**config.mk**
```make
export PLATFORM = ihp-sg13g2
export DESIGN_NAME = inc_pulse_gen
export DESIGN_NICKNAME = d
export VERILOG_FILES = /design/src/rtl/inc_pulse_gen.sv
export SDC_FILE = /design/constraint.sdc
export NUM_CORES = 1
export LEC_CHECK = 0
export BUFFER_PORTS_ARGS = -buffer_cell sg13g2_buf_4
export CORE_UTILIZATION = 60
export DETAILED_ROUTE_END_ITERATION = 7
export HOLD_SLACK_MARGIN = 0.05
export PLACE_DENSITY = 0.88
export SLEW_MARGIN = 10
export SYNTH_ARGS = -nofsm -noshare
export SYNTH_HDL_FRONTEND = slang
export SYNTH_SLANG_ARGS = --single-unit
```
**constraint.sdc**
```tcl
create_clock -name ck -period 7.6 [get_ports ck]
set_clock_uncertainty 0.2 [all_clocks]
set_input_delay 0.76 -clock ck [delete_from_list [all_inputs] [get_ports ck]]
set_output_delay 0.76 -clock ck [all_outputs]
set_load 0.005 [all_outputs]
```
**src/rtl/inc_pulse_gen.sv**
```systemverilog
// Two-channel programmable pulse generator driving the INCA/INCB increment requests.
// Window positions and lengths are latched at launch; every output is registered.
module inc_pulse_gen #(
    parameter int W       = 8,
    parameter bit LOOP_EN = 1'b0
) (
    input  logic         ck,
    input  logic         rst,
    input  logic         start,
    input  logic         abort,
    // "repeat" is a reserved word in SystemVerilog, so the loop request is named rpt
    input  logic         rpt,
    input  logic [W-1:0] a_start,
    input  logic [W-1:0] a_len,
    input  logic [W-1:0] b_start,
    input  logic [W-1:0] b_len,
    output logic         INCA,
    output logic         INCB,
    output logic         busy,
    output logic         done,
    output logic [W-1:0] cnt_a,
    output logic [W-1:0] cnt_b
);

    // state  | meaning
    // S_IDLE | after reset or abort, waiting for start
    // S_RUN  | sequence in progress, t advancing
    // S_DONE | sequence finished, counts held, waiting for start
    typedef enum logic [1:0] {
        S_IDLE = 2'd0,
        S_RUN  = 2'd1,
        S_DONE = 2'd2
    } state_t;

    state_t state;
    state_t state_nx;

    logic [W-1:0] a_start_q;
    logic [W-1:0] a_len_q;
    logic [W-1:0] b_start_q;
    logic [W-1:0] b_len_q;

    logic [W:0]   t;
    logic [W:0]   t_nx;
    logic [W:0]   a_end;
    logic [W:0]   b_end;
    logic [W:0]   t_end;
    logic [W:0]   t_last;

    logic         a_en;
    logic         b_en;
    logic         win_a;
    logic         win_b;
    logic         end_hit;
    logic         loop_ok;

    logic         inca_nx;
    logic         incb_nx;
    logic         busy_nx;
    logic         done_nx;
    logic [W-1:0] cnt_a_nx;
    logic [W-1:0] cnt_b_nx;
    logic [W-1:0] cnt_a_base;
    logic [W-1:0] cnt_b_base;
    logic         cfg_load;

    function automatic logic [W-1:0] sat_inc(input logic [W-1:0] base, input logic inc);
        logic [W-1:0] res;
        res = base;
        if (inc && (base != '1)) begin
            res = base + W'(1);
        end
        return res;
    endfunction

    // A disabled channel does not stretch the sequence, so both lengths 0 gives t_end 0.
    assign a_en  = (a_len_q != '0);
    assign b_en  = (b_len_q != '0);
    assign a_end = a_en ? ({1'b0, a_start_q} + {1'b0, a_len_q}) : '0;
    assign b_end = b_en ? ({1'b0, b_start_q} + {1'b0, b_len_q}) : '0;
    assign t_end = (a_end > b_end) ? a_end : b_end;

    // t_end of 0 still needs one done cycle, so it ends at t=0 like t_end of 1.
    assign t_last = (t_end == '0) ? '0 : (t_end - (W+1)'(1));

    assign win_a   = a_en && ({1'b0, a_start_q} <= t) && (t < a_end);
    assign win_b   = b_en && ({1'b0, b_start_q} <= t) && (t < b_end);
    assign end_hit = (state == S_RUN) && (t == t_last);
    assign loop_ok = LOOP_EN && rpt;

    assign cnt_a_base = (t == '0) ? '0 : cnt_a;
    assign cnt_b_base = (t == '0) ? '0 : cnt_b;

    always_ff @(posedge ck or negedge rst) begin
        if (!rst) begin
            state <= S_IDLE;
        end else begin
            state <= state_nx;
        end
    end

    always_comb begin
        state_nx = state;
        if (abort) begin
            state_nx = S_IDLE;
        end else begin
            case (state)
                S_IDLE: begin
                    if (start) begin
                        state_nx = S_RUN;
                    end
                end
                S_RUN: begin
                    if (end_hit && !loop_ok) begin
                        state_nx = S_DONE;
                    end
                end
                S_DONE: begin
                    if (start) begin
                        state_nx = S_RUN;
                    end
                end
                default: state_nx = S_IDLE;
            endcase
        end
    end

    // Next values for the registered outputs and the sequence datapath.
    always_comb begin
        inca_nx  = 1'b0;
        incb_nx  = 1'b0;
        busy_nx  = 1'b0;
        done_nx  = 1'b0;
        cnt_a_nx = cnt_a;
        cnt_b_nx = cnt_b;
        t_nx     = t;
        cfg_load = 1'b0;
        if (!abort) begin
            case (state)
                S_RUN: begin
                    inca_nx  = win_a;
                    incb_nx  = win_b;
                    busy_nx  = 1'b1;
                    done_nx  = end_hit;
                    cnt_a_nx = sat_inc(cnt_a_base, win_a);
                    cnt_b_nx = sat_inc(cnt_b_base, win_b);
                    if (end_hit && loop_ok) begin
                        t_nx = '0;
                    end else begin
                        t_nx = t + (W+1)'(1);
                    end
                end
                default: begin
                    if (start) begin
                        cfg_load = 1'b1;
                        t_nx     = '0;
                        cnt_a_nx = '0;
                        cnt_b_nx = '0;
                    end
                end
            endcase
        end
    end

    always_ff @(posedge ck or negedge rst) begin
        if (!rst) begin
            t         <= '0;
            INCA      <= 1'b0;
            INCB      <= 1'b0;
            busy      <= 1'b0;
            done      <= 1'b0;
            cnt_a     <= '0;
            cnt_b     <= '0;
            a_start_q <= '0;
            a_len_q   <= '0;
            b_start_q <= '0;
            b_len_q   <= '0;
        end else begin
            t     <= t_nx;
            INCA  <= inca_nx;
            INCB  <= incb_nx;
            busy  <= busy_nx;
            done  <= done_nx;
            cnt_a <= cnt_a_nx;
            cnt_b <= cnt_b_nx;
            if (cfg_load) begin
                a_start_q <= a_start;
                a_len_q   <= a_len;
                b_start_q <= b_start;
                b_len_q   <= b_len;
            end
        end
    end

endmodule

```
; ---- After elaboration in Yosys (flattened, before gate mapping)
; Cells that the tools add are included.
[word_totals]
regBits = 63
inputBits = 37
[classes]
addsub = 6
magnitude_cmp = 5
n_eq_ne = 7
n_mux = 28
bitwise = 1
reduce_logical = 16
[op_table]
columns = operator, count
row1 = 8-bit two-way mux, 7
row2 = 9-bit two-way mux, 6
row3 = 8-bit by 8-bit adder with 9-bit output, 2
row4 = 8-bit by 9-bit <= comparator with 1-bit output, 2
row5 = 9-bit zero test, 2
row6 = 9-bit < comparator, 2
row7 = "8-bit by 1-bit adder with 8-bit output, second input constant", 2
row8 = "8-bit != test, second input constant", 2
row9 = 8-bit nonzero test, 2
row10 = 1-bit two-way mux, 11
row11 = "9-bit by 1-bit adder with 9-bit output, second input constant", 1
row12 = 9-bit equality test, 1
row13 = 9-bit greater-than comparator, 1
row14 = "9-bit by 1-bit subtractor with 9-bit output, second input constant", 1
row15 = 1-bit logical AND, 7
row16 = 2-bit two-way mux, 3
row17 = 2-bit case mux with 2 select lines, 1
row18 = 2-bit AND reduction, 2
row19 = "3-bit by 1-bit != test with 1-bit output, second input constant", 1
row20 = "3-bit != test, second input constant", 1
row21 = "2-bit by 1-bit equality test with 1-bit output, second input constant", 1
row22 = "2-bit equality test, second input constant", 1
row23 = 2-bit zero test, 1
row24 = 2-bit nonzero test, 1
row25 = other kinds (2), 2

; ---- Depth between registers and ports, before layout
; Gate-level depths: netlist of the first run.
[depth]
ltp_word = 11
mapped_depth = 21

; ---- Worst setup path before layout of the first run
; Ideal clock, no wire load.
[synth_path]
kind = register -> register
start = register a_len_q[0]
end = register state[0]
arrival_time_ns = 2.570
required_time_ns = 7.281
setup_slack_ns = 4.711
path_stages_with_launch = 20
path_cell_list = dfrbpq_1 buf_16 nand3_1 a221oi_1 or3_1 buf_8 a221oi_1 or4_1 nor4_2 or2_2 nor3_2 a221oi_1 buf_2 a21oi_1 xnor2_1 mux2_1 nor4_2 nand3b_1 nand4_1 a21o_1
[synth_between]
elab_chain_cells = 10
elab_cells_between_ends = 12
[synth_lines]
columns = item, line_no
row1 = "start, declared", 39  ; logic [W-1:0] a_len_q;
row2 = "start signal, assigned", 188  ; a_len_q <= a_len;
row3 = 8-bit by 8-bit adder with 9-bit output / 8-bit nonzero test (equally long branches), "79, 77"
row4 = 9-bit two-way mux *, 79  ; assign a_end = a_en ? ({1'b0, a_start_q} + {1'b0, a_len_q}) : '0;
row5 = 9-bit greater-than comparator, 81  ; assign t_end = (a_end > b_end) ? a_end : b_end;
row6 = 9-bit two-way mux *, 81
row7 = 9-bit by 1-bit subtractor with 9-bit output / 9-bit zero test (equally long branches), 84  ; assign t_last = (t_end == '0) ? '0 : (t_end - (W+1)'(1));
row8 = 9-bit two-way mux *, 84
row9 = 9-bit equality test *, 88  ; assign end_hit = (state == S_RUN) && (t == t_last);
row10 = 1-bit logical AND *, 88
row11 = 3-bit != test (no source line) *, --
row12 = 2-bit AND reduction (no source line) *, --
row13 = "end signal, assigned", 98  ; state <= state_nx;
row14 = "end, declared", 35  ; state_t state;
; Mark *: on every way between the ends. The rest lies on a longest branch, timed or not.
; A chain may end at the register's enable or synchronous reset.

; ---- Final worst setup path of the first run
[layout_path]
start = register a_len_q[1]
end = register done
[layout_between]
elab_chain_cells = 10
elab_cells_between_ends = 12
[layout_lines]
columns = item, line_no
row1 = 8-bit by 8-bit adder with 9-bit output / 8-bit nonzero test (equally long branches), "79, 77"
row2 = 9-bit two-way mux *, 79
row3 = 9-bit greater-than comparator, 81
row4 = 9-bit two-way mux *, 81
row5 = 9-bit by 1-bit subtractor with 9-bit output / 9-bit zero test (equally long branches), 84
row6 = 9-bit two-way mux *, 84
row7 = 9-bit equality test *, 88
row8 = 1-bit logical AND *, 88
row9 = 1-bit two-way mux *, 139  ; case (state)
row10 = 1-bit two-way mux *, 138  ; if (!abort) begin
row11 = named net done_nx, 60  ; logic done_nx;
row12 = "end signal, assigned", 183  ; done <= done_nx;
row13 = "end, declared", 20  ; output logic done,
; The timed path passes the listed nets; every way through them passes the cells marked *.

==> results.toml, run 1 <==
[layout]
stdcell_count = 762
multi_input_area_um2 = 5700
drive_above_1_share = 0.105
fin_util = 0.688
final_nets = 800
area_growth_pct = 9.61
seq_area_um2 = 3090
fillers = 759
diodes = 0
layout_common_cells = "79 x o21ai_1, 72 x nand2_1, 69 x nor2_1, 63 x dfrbpq_1, 56 x buf_4"
final_common_cell = "o21ai_1"

[hold_path]
holdPathEnd = "cnt_a[0]"
hp-class = "flip-flop to flip-flop"
holdPathStages = 2
min_from = "cnt_a[0]"

[clock_tree]
cts_tree = "done"
cts_buffers = 17
clock_path_buffers = 2
clkLatencyLatePin_ns = 0.33
postCtsHoldBufs = 0
clock_sink_count = 63
htreeDepth = 4
root_buffer = "buf_4"
cts_resized = 0
clk_pin_slew_worst_paths_ns = 0.03
cts_setup_buffers = 0

[synth]
synth_cells = 711
ys.flop_type = "dfrbpq_1"
synth_warnings = 1
synth_area_leader_cell = "dfrbpq_1"
ys_types = 35
mappedNetlistNets = 748
syn_area_um2 = 9510
ys_ff_latch = 63
synth_area_leaders = "dfrbpq_1 32%, o21ai_1 7.5%, nand2_1 5.5%"
synth-seq-area-share = 0.324
synth_top_area_frac = 0.324
synth_area_per_cell_um2 = 13.4

[detailed_routing]
antenna_left = 0
routedWlPerCell_um = 26.5
dr.first_iter.drc_count = 496
drc = 0
wirelength_mm = 20.2
viasPerCell = 7.10
dr_total_vias = 5411
dr.pass1.iters = 4

[sta]
finalCriticalPeriod_ns = 3.66
worst_slack_ns = 3.94
drv_fanout = 1
rsz0062_at_grt = "false"
fmax_ghz = 0.273
slew_violations = 0
finalSetupViolCount = 0
timing.final.crit_share = 0.482
hold_viol_final = 0
worst_pin_slew_ns = 0.519
timing.setup.tns_ns = 0
max_slew_margin = 0.793

[floorplan]
die_w_um = 161
die-area_um2 = 25900
core_um2 = 15200
die_h_um = 161
rows = 32
taps = 0
ios = 57
start_util = 0.628

[placed_design]
dp.cells = 744
routabilityCongestion = 0.574
post-dp-hpwl_mm = 15.7
io_buffers = 55
pre_cts_ws_ns = 4.04

[setup_path]
reg2reg_slack_ns = 3.94
crit_type = "flip-flop to flip-flop"
critPathMaxFanout = 8
r2r_start = "a_len_q[1]"
r2r-end = "done"
crit_path_end_kind = "flip-flop"
crit_required_ns = 7.58
reg2reg_depth = 17
worstSetupStartpointType = "flip-flop"
cp.arrival_ns = 3.64

[global_routing]
overflow = 0
grt_usage = 0.106
grt_pass1_wl_mm = 32.5
grt_antenna_before_repair = 0
grt_pass1_vias = 5081
grt_max_degree = 17

[run_status]
status = "complete, but fails checks"
violations = "max-fanout violations"

[run]
cap_violations = 0
[flip-flops by register name, summed over array words and instances, names as in the netlist, 2 cells and up]
| signal | flops |
|---|---|
| a_len_q | 8 |
| a_start_q | 8 |
| b_len_q | 8 |
| b_start_q | 8 |
| cnt_a | 8 |
| cnt_b | 8 |
| state | 2 |
| t | 9 |
[how the worst max path moves through the flow]
stage	cells past startpoint	endpoint	startpoint
after floorplan	19	state[0]	a_len_q[0]
after global placement	17	done	a_len_q[1]
after detailed placement	17	state[0]	a_len_q[1]
after CTS	17	done	a_len_q[1]
after global routing	17	done	a_len_q[1]
final	17	done	a_len_q[1]
[cell families (layout without fill, tap and decap cells)]
kind of cell | after synthesis | count (layout) | synth area share
AND/OR/NAND/NOR | 312 | 312 | 0.297
XOR/XNOR | 37 | 37 | 0.0565
flip-flops | 63 | 63 | 0.324
buffers and inverters | 92 | 143 | 0.0763
AO/OA/AOI/OAI | 179 | 179 | 0.191
multiplexers | 28 | 28 | 0.0555
[critical path, cell delays in order (launching register included)]
cell      delay (ns)
dfrbpq_1        0.19
buf_1           0.17
nand3_1         0.14
a221oi_1        0.28
or3_1           0.24
a221oi_1        0.15
or4_1           0.33
nor4_2          0.27
or2_2           0.18
nor3_2          0.04
a221oi_1        0.38
a21oi_1         0.17
xnor2_1         0.12
mux2_1          0.14
nor4_2          0.12
nand3b_1        0.10
nand4_1         0.16
nor3_1          0.14
[area by class of cell]
class	instances	area share
multi-input combinational	556	0.547
inverter	35	0.0183
clock inverter	1	0.000522
sequential	63	0.296
timing repair buffer	90	0.101
clock buffer	17	0.0376
[per-layer routing]
metal   wire length, um  track usage  vias up  share of wire
Metal1                -            -     2642              -
Metal2            10100        0.285     2466           0.50
Metal3             8220        0.149      297           0.41
Metal4             1770      0.00926        6          0.088
Metal5               85            0        -         0.0042
[synth_stat cells (7+ instances only)]
cell type  instances
o21ai_1           79
nand2_1           72
nor2_1            69
dfrbpq_1          63
a21oi_1           49
buf_1             37
inv_1             35
nand3_1           33
xnor2_1           29
mux2_1            27
nor3_1            27
a221oi_1          19
and2_1            17
a21o_1            16
a22oi_1           16
buf_2             15
or2_1             15
nand2b_1          12
nand4_1           10
nor4_1            10
or3_1              9
and3_1             8
xor2_1             8
nand3b_1           7
[through the flow]
stage          instance area [um^2]  hold WS, ns
4_1_cts                       10400        0.111
2_1_floorplan                  9510       0.0799
3_5_place_dp                  10000        0.101
6_report                      10400        0.108
3_3_place_gp                  10000       0.0971
5_1_grt                       10400        0.139
Power of run 1 is not shown: default switching activity piles up to over one toggle a cycle in this logic, so the estimate is an artifact.
==> inputs of run 2 (changes only) <==
CORE_UTILIZATION = 55   (was 60)
PLACE_DENSITY = 0.85   (was 0.88)
clock period = 2.9 ns   (was 7.6 ns; I/O delays follow)
==> run 2 against run 1 <==
The flow finishes with violations (max-fanout violations, negative setup slack). Design area grew 16%. Non-clock buffer count is 143 higher. Count of clock-buffer cells in the layout stayed put. Critical path depth increased by 1. Utilization grew 2.7 points. Sequential cell count is the same. Cell count is 19% higher. Sequential share of layout area down 3.8 points. Worst setup slack worse by 4.1 ns. Via count up 14%. Fmax rose by 19%. Critical endpoint is now state[0]. Largest cell class unchanged.
==> results.toml, run 2 (same netlist as run 1, synthesis figures left out) <==
[sta]
slew_violations = 0
fmax_ghz = 0.324
drv_fanout = 1
rsz0062_at_grt = "true"
finalCriticalPeriod_ns = 3.09
worst_pin_slew_ns = 0.427
hold_viol_final = 0
finalSetupViolCount = 3
max_slew_margin = 0.830
worst_slack_ns = -0.188
timing.setup.tns_ns = -0.526
timing.final.crit_share = 1.06

[setup_path]
crit_required_ns = 2.91
crit_chain = "a21o_1 -> a21o_1 -> a221oi_1 -> buf_2 -> buf_1 -> o21ai_1 -> and3_2 -> nor4_2 -> or2_2 -> nor3_2 -> a221oi_1 -> buf_2 -> a21oi_1 -> and2_2 -> nor4_2 -> nand3b_1 -> nand4_1 -> a21o_1"
path_buf_inv = 3
path_depth = 18
crit_slowest_cell = "a221oi_1"
cp_common_cell = "a21o_1"
crit_type = "flip-flop to flip-flop"
critical_path.top_delay_family = "compound AO/OA/AOI/OAI gates"
reg2reg_depth = 18
crit_path_end_kind = "flip-flop"
worstSetupStartpointType = "flip-flop"
critPathMaxFanout = 5
cp.arrival_ns = 3.10
slowest_delay_ns = 0.26

[clock_tree]
clkLatencyLatePin_ns = 0.33
clock_path_buffers = 2
root_buffer = "buf_4"
clock_sink_count = 63
clk_pin_slew_worst_paths_ns = 0.03
htreeDepth = 4
cts_buffers = 17
cts_tree = "done"

[floorplan]
die-area_um2 = 27700
die_w_um = 167
rows = 34
taps = 0
die_h_um = 167
core_um2 = 16800
ios = 57
start_util = 0.565

[detailed_routing]
maxUsedRoutingLayer = "Metal5"
wirelength_mm = 22.7
wl_metal3_mm = 8.93
wl_metal4_mm = 2.63
antenna_left = 0
dr.first_iter.drc_count = 675
dr_total_vias = 6148
routedWlPerCell_um = 25.1
drc = 0
dr.pass1.iters = 5
viasPerCell = 6.79
wl_metal2_mm = 11.1

[global_routing]
grt_max_degree = 17
grt_pass1_wl_mm = 34.8
grt_usage = 0.106
overflow = 0
grt_pass1_vias = 5452
grt_antenna_before_repair = 0

[run_status]
status = "complete, but fails checks"
violations = "max-fanout violations, negative setup slack"

[layout]
fillers = 735
final_nets = 943
drive_above_1_share = 0.150
area_growth_pct = 26.6
diodes = 0
fin_util = 0.715
stdcell_count = 905
final_common_cell = "buf_1"
largest_reg_flops = 9
regMostFlops = "t"
layout_common_cells = "119 x buf_1, 79 x o21ai_1, 66 x nand2_1, 65 x nor2_1, 58 x buf_4"

[placed_design]
pre_cts_ws_ns = -0.120
post-dp-hpwl_mm = 16.1
dp.cells = 816
io_buffers = 55
routabilityCongestion = 0.528

[run]
cap_violations = 0

[hold_path]
holdPathStages = 1
hp-class = "flip-flop to flip-flop"
## run 2: per-layer routing
layer / vias up / GRT usage
Metal5: - / 0
Metal4: 14 / 0.0105
Metal3: 440 / 0.147
Metal2: 2764 / 0.287
Metal1: 2930 / -
## run 2: repair_timing
item                       4_1_cts  5_1_grt
gates resized for setup          9       39
hold buffers                    36        0
hold endpoints to repair        39        0
pin swaps                       19       40
setup endpoints to repair        3       18
setup buffers                   18       26
## run 2: final timing paths
| kind | startpoint | endpoint | slack [ns] |
|---|---|---|---|
| worst max-delay path | b_len_q[1] | state[0] | -0.19 |
| worst min-delay path | cnt_a[6] | cnt_a[6] | 0.12 |
| worst max register to register | b_len_q[1] | state[0] | -0.19 |
| worst min register to register | cnt_a[6] | cnt_a[6] | 0.12 |
| max in group asynchronous | rst | a_start_q[7] | 1.59 |
| min in group asynchronous | rst | b_start_q[0] | 0.35 |
## run 2: metrics by stage
| stage | hold WS, ns | area, um^2 |
|---|---|---|
| after floorplan | 0.0799 | 9510 |
| after detailed placement | 0.109 | 10600 |
| after global placement | 0.101 | 10600 |
| final | 0.122 | 12000 |
| after CTS | 0.127 | 11800 |
| after global routing | 0.147 | 12000 |
## run 2: cell type report
cell class,instances,area [um^2],share of cell area
multi-input cells,556,5830,0.484
flip-flops and latches,63,3100,0.258
repair buffers,233,2530,0.210
clock buffers,17,392,0.0325
inverters,35,191,0.0158
clock inverters,1,5.44,0.000452
## run 2: worst reg2reg max path, stage delays in order, from the launching register on
cell and delay, ns:
dfrbpq_2 0.20, a21o_1 0.13, a21o_1 0.16, a221oi_1 0.24
buf_2 0.14, buf_1 0.08, o21ai_1 0.06, and3_2 0.11
nor4_2 0.19, or2_2 0.15, nor3_2 0.04, a221oi_1 0.26
buf_2 0.17, a21oi_1 0.09, and2_2 0.14, nor4_2 0.14
nand3b_1 0.10, nand4_1 0.20, a21o_1 0.15
Power of run 2 is left out for the same reason.
==> inputs of run 3 (changes only) <==
--- a/config.mk
+++ b/config.mk
@@ -8,6 +8,6 @@
 export BUFFER_PORTS_ARGS = -buffer_cell sg13g2_buf_4
-export CORE_UTILIZATION = 55
+export CORE_UTILIZATION = 40
 export DETAILED_ROUTE_END_ITERATION = 7
 export HOLD_SLACK_MARGIN = 0.05
-export PLACE_DENSITY = 0.85
+export PLACE_DENSITY = 0.66
 export SLEW_MARGIN = 10
==> constraint.sdc (replaced) <==
create_clock -name ck -period 2.9 [get_ports ck]
set_clock_uncertainty 0.2 [all_clocks]
set_input_delay 0.145 -clock ck [delete_from_list [all_inputs] [get_ports ck]]
set_output_delay 0.145 -clock ck [all_outputs]
set_load 0.005 [all_outputs]
==> run 3 against run 2 <==
The flow still finishes with violations (max-fanout violations, negative setup slack). Die area is 29% higher. Utilization decreased by 17 points. Count of clock-buffer cells in the layout did not move. Design area up 5.1%. Critical endpoint unchanged.
==> results.toml, run 3 (same netlist as run 1, synthesis figures left out) <==
[detailed_routing]
dr.first_iter.drc_count = 495
antenna_left = 0
dr_total_vias = 5882
viasPerCell = 6.29
dr.pass1.iters = 4
wirelength_mm = 23.1
drc = 0
routedWlPerCell_um = 24.7

[floorplan]
die-area_um2 = 35800
die_h_um = 189
core_um2 = 23200
taps = 0
ios = 57
die_w_um = 189
start_util = 0.410
rows = 40

[layout]
diodes = 0
final_common_cell = "buf_1"
stdcell_area_um2 = 12700
regMostFlops = "t"
final_nets = 973
fillers = 1315
layout_common_cells = "142 x buf_1, 79 x o21ai_1, 70 x nand2_1, 66 x nor2_1, 56 x dfrbpq_1"
drive_above_1_share = 0.150
largest_reg_flops = 9
area_growth_pct = 33.1

[hold_path]
hp-class = "flip-flop to flip-flop"
min_from = "cnt_a[6]"
holdPathEnd = "cnt_a[6]"
holdPathStages = 1

[global_routing]
grt_pass1_wl_mm = 36.2
grt_usage = 0.0857
grt_pass1_vias = 5740
grt_max_degree = 17
grt_antenna_before_repair = 0
overflow = 0

[setup_path]
reg2reg_depth = 20
reg2reg_slack_ns = -0.11
crit_required_ns = 2.88
worstSetupStartpointType = "flip-flop"
crit_slowest_cell = "a221oi_1"
path_buf_inv = 5
r2r_start = "a_len_q[0]"
crit_type = "flip-flop to flip-flop"
path_depth = 20
cp.arrival_ns = 2.99
critPathMaxFanout = 7
r2r-end = "state[0]"
cp_common_cell = "buf_2"
slowest_delay_ns = 0.24
crit_chain = "nand3_1 -> a221oi_1 -> or3_1 -> buf_2 -> nand2_2 -> xnor2_1 -> and2_2 -> buf_1 -> nor2_1 -> o21ai_1 -> buf_1 -> a21oi_1 -> nor2_2 -> buf_2 -> mux2_1 -> nor4_2 -> nand3b_1 -> nand4_1 -> buf_2 -> a21o_1"
critical_path.top_delay_family = "simple AND/OR/NAND/NOR gates"
crit_path_end_kind = "flip-flop"

[placed_design]
post-dp-hpwl_mm = 17.4
routabilityCongestion = 0.488
io_buffers = 55
place_area_um2 = 10800

[sta]
finalSetupViolCount = 3
worst_pin_slew_ns = 0.442
max_slew_margin = 0.824
timing.final.crit_share = 1.04
fmax_ghz = 0.333
drv_fanout = 1
worst_slack_ns = -0.107
hold_viol_final = 0
rsz0062_at_grt = "true"
finalCriticalPeriod_ns = 3.01
slew_violations = 0

[clock_tree]
cts_buffers = 17
clock_path_buffers = 2
cts_tree = "done"
htreeDepth = 4
clock_sink_count = 63
clk_pin_slew_worst_paths_ns = 0.03
clkLatencyLatePin_ns = 0.30
root_buffer = "buf_8"

[run_status]
status = "complete, but fails checks"
violations = "max-fanout violations, negative setup slack"

[run]
cap_violations = 0
run 3: routing by layer:
metal / wire length [um] / global-route usage
Metal5: 12 / 0
Metal4: 1280 / 0.00187
Metal2: 12200 / 0.224
Metal3: 9540 / 0.128
run 3: cell type report:
class | count | area (um^2) | share of cell area
Clock inverter | 1 | 5.44 | 0.000430
Multi-Input combinational cell | 556 | 5840 | 0.461
Clock buffer | 17 | 749 | 0.0592
Sequential cell | 63 | 3100 | 0.245
Inverter | 35 | 191 | 0.0150
Timing Repair Buffer | 263 | 2780 | 0.219
run 3: worst max path at each step:
stage	from	to	slack, ns
2_1_floorplan	a_len_q[0]	state[0]	0.01
3_3_place_gp	b_len_q[0]	state[0]	-0.06
3_5_place_dp	a_start_q[0]	done	-0.16
4_1_cts	a_start_q[0]	done	-0.07
5_1_grt	a_len_q[0]	state[0]	-0.27
6_report	a_len_q[0]	state[0]	-0.11
run 3: what timing repair did:
| action | CTS | global route |
|---|---|---|
| pin swaps | 18 | 53 |
| endpoints found under the setup margin | 4 | 14 |
| setup buffers | 12 | 23 |
| hold endpoints to repair | 45 | 0 |
| hold buffers | 36 | 0 |
| resized for setup | 20 | 34 |
run 3: metrics by stage:
stage | utilization | hold slack, ns | TNS (ns) | setup slack, ns | instances
6_report | 0.545 | 0.112 | -0.255 | -0.107 | 935
5_1_grt | 0.545 | 0.130 | -1.33 | -0.269 | 935
4_1_cts | 0.532 | 0.116 | -0.163 | -0.0681 | 914
3_5_place_dp | 0.465 | 0.105 | -0.439 | -0.155 | 848
3_3_place_gp | 0.465 | 0.103 | -0.142 | -0.0644 | 848
2_1_floorplan | - | 0.0406 | 0 | 0.0108 | 711
Power of run 3 is left out for the same reason.
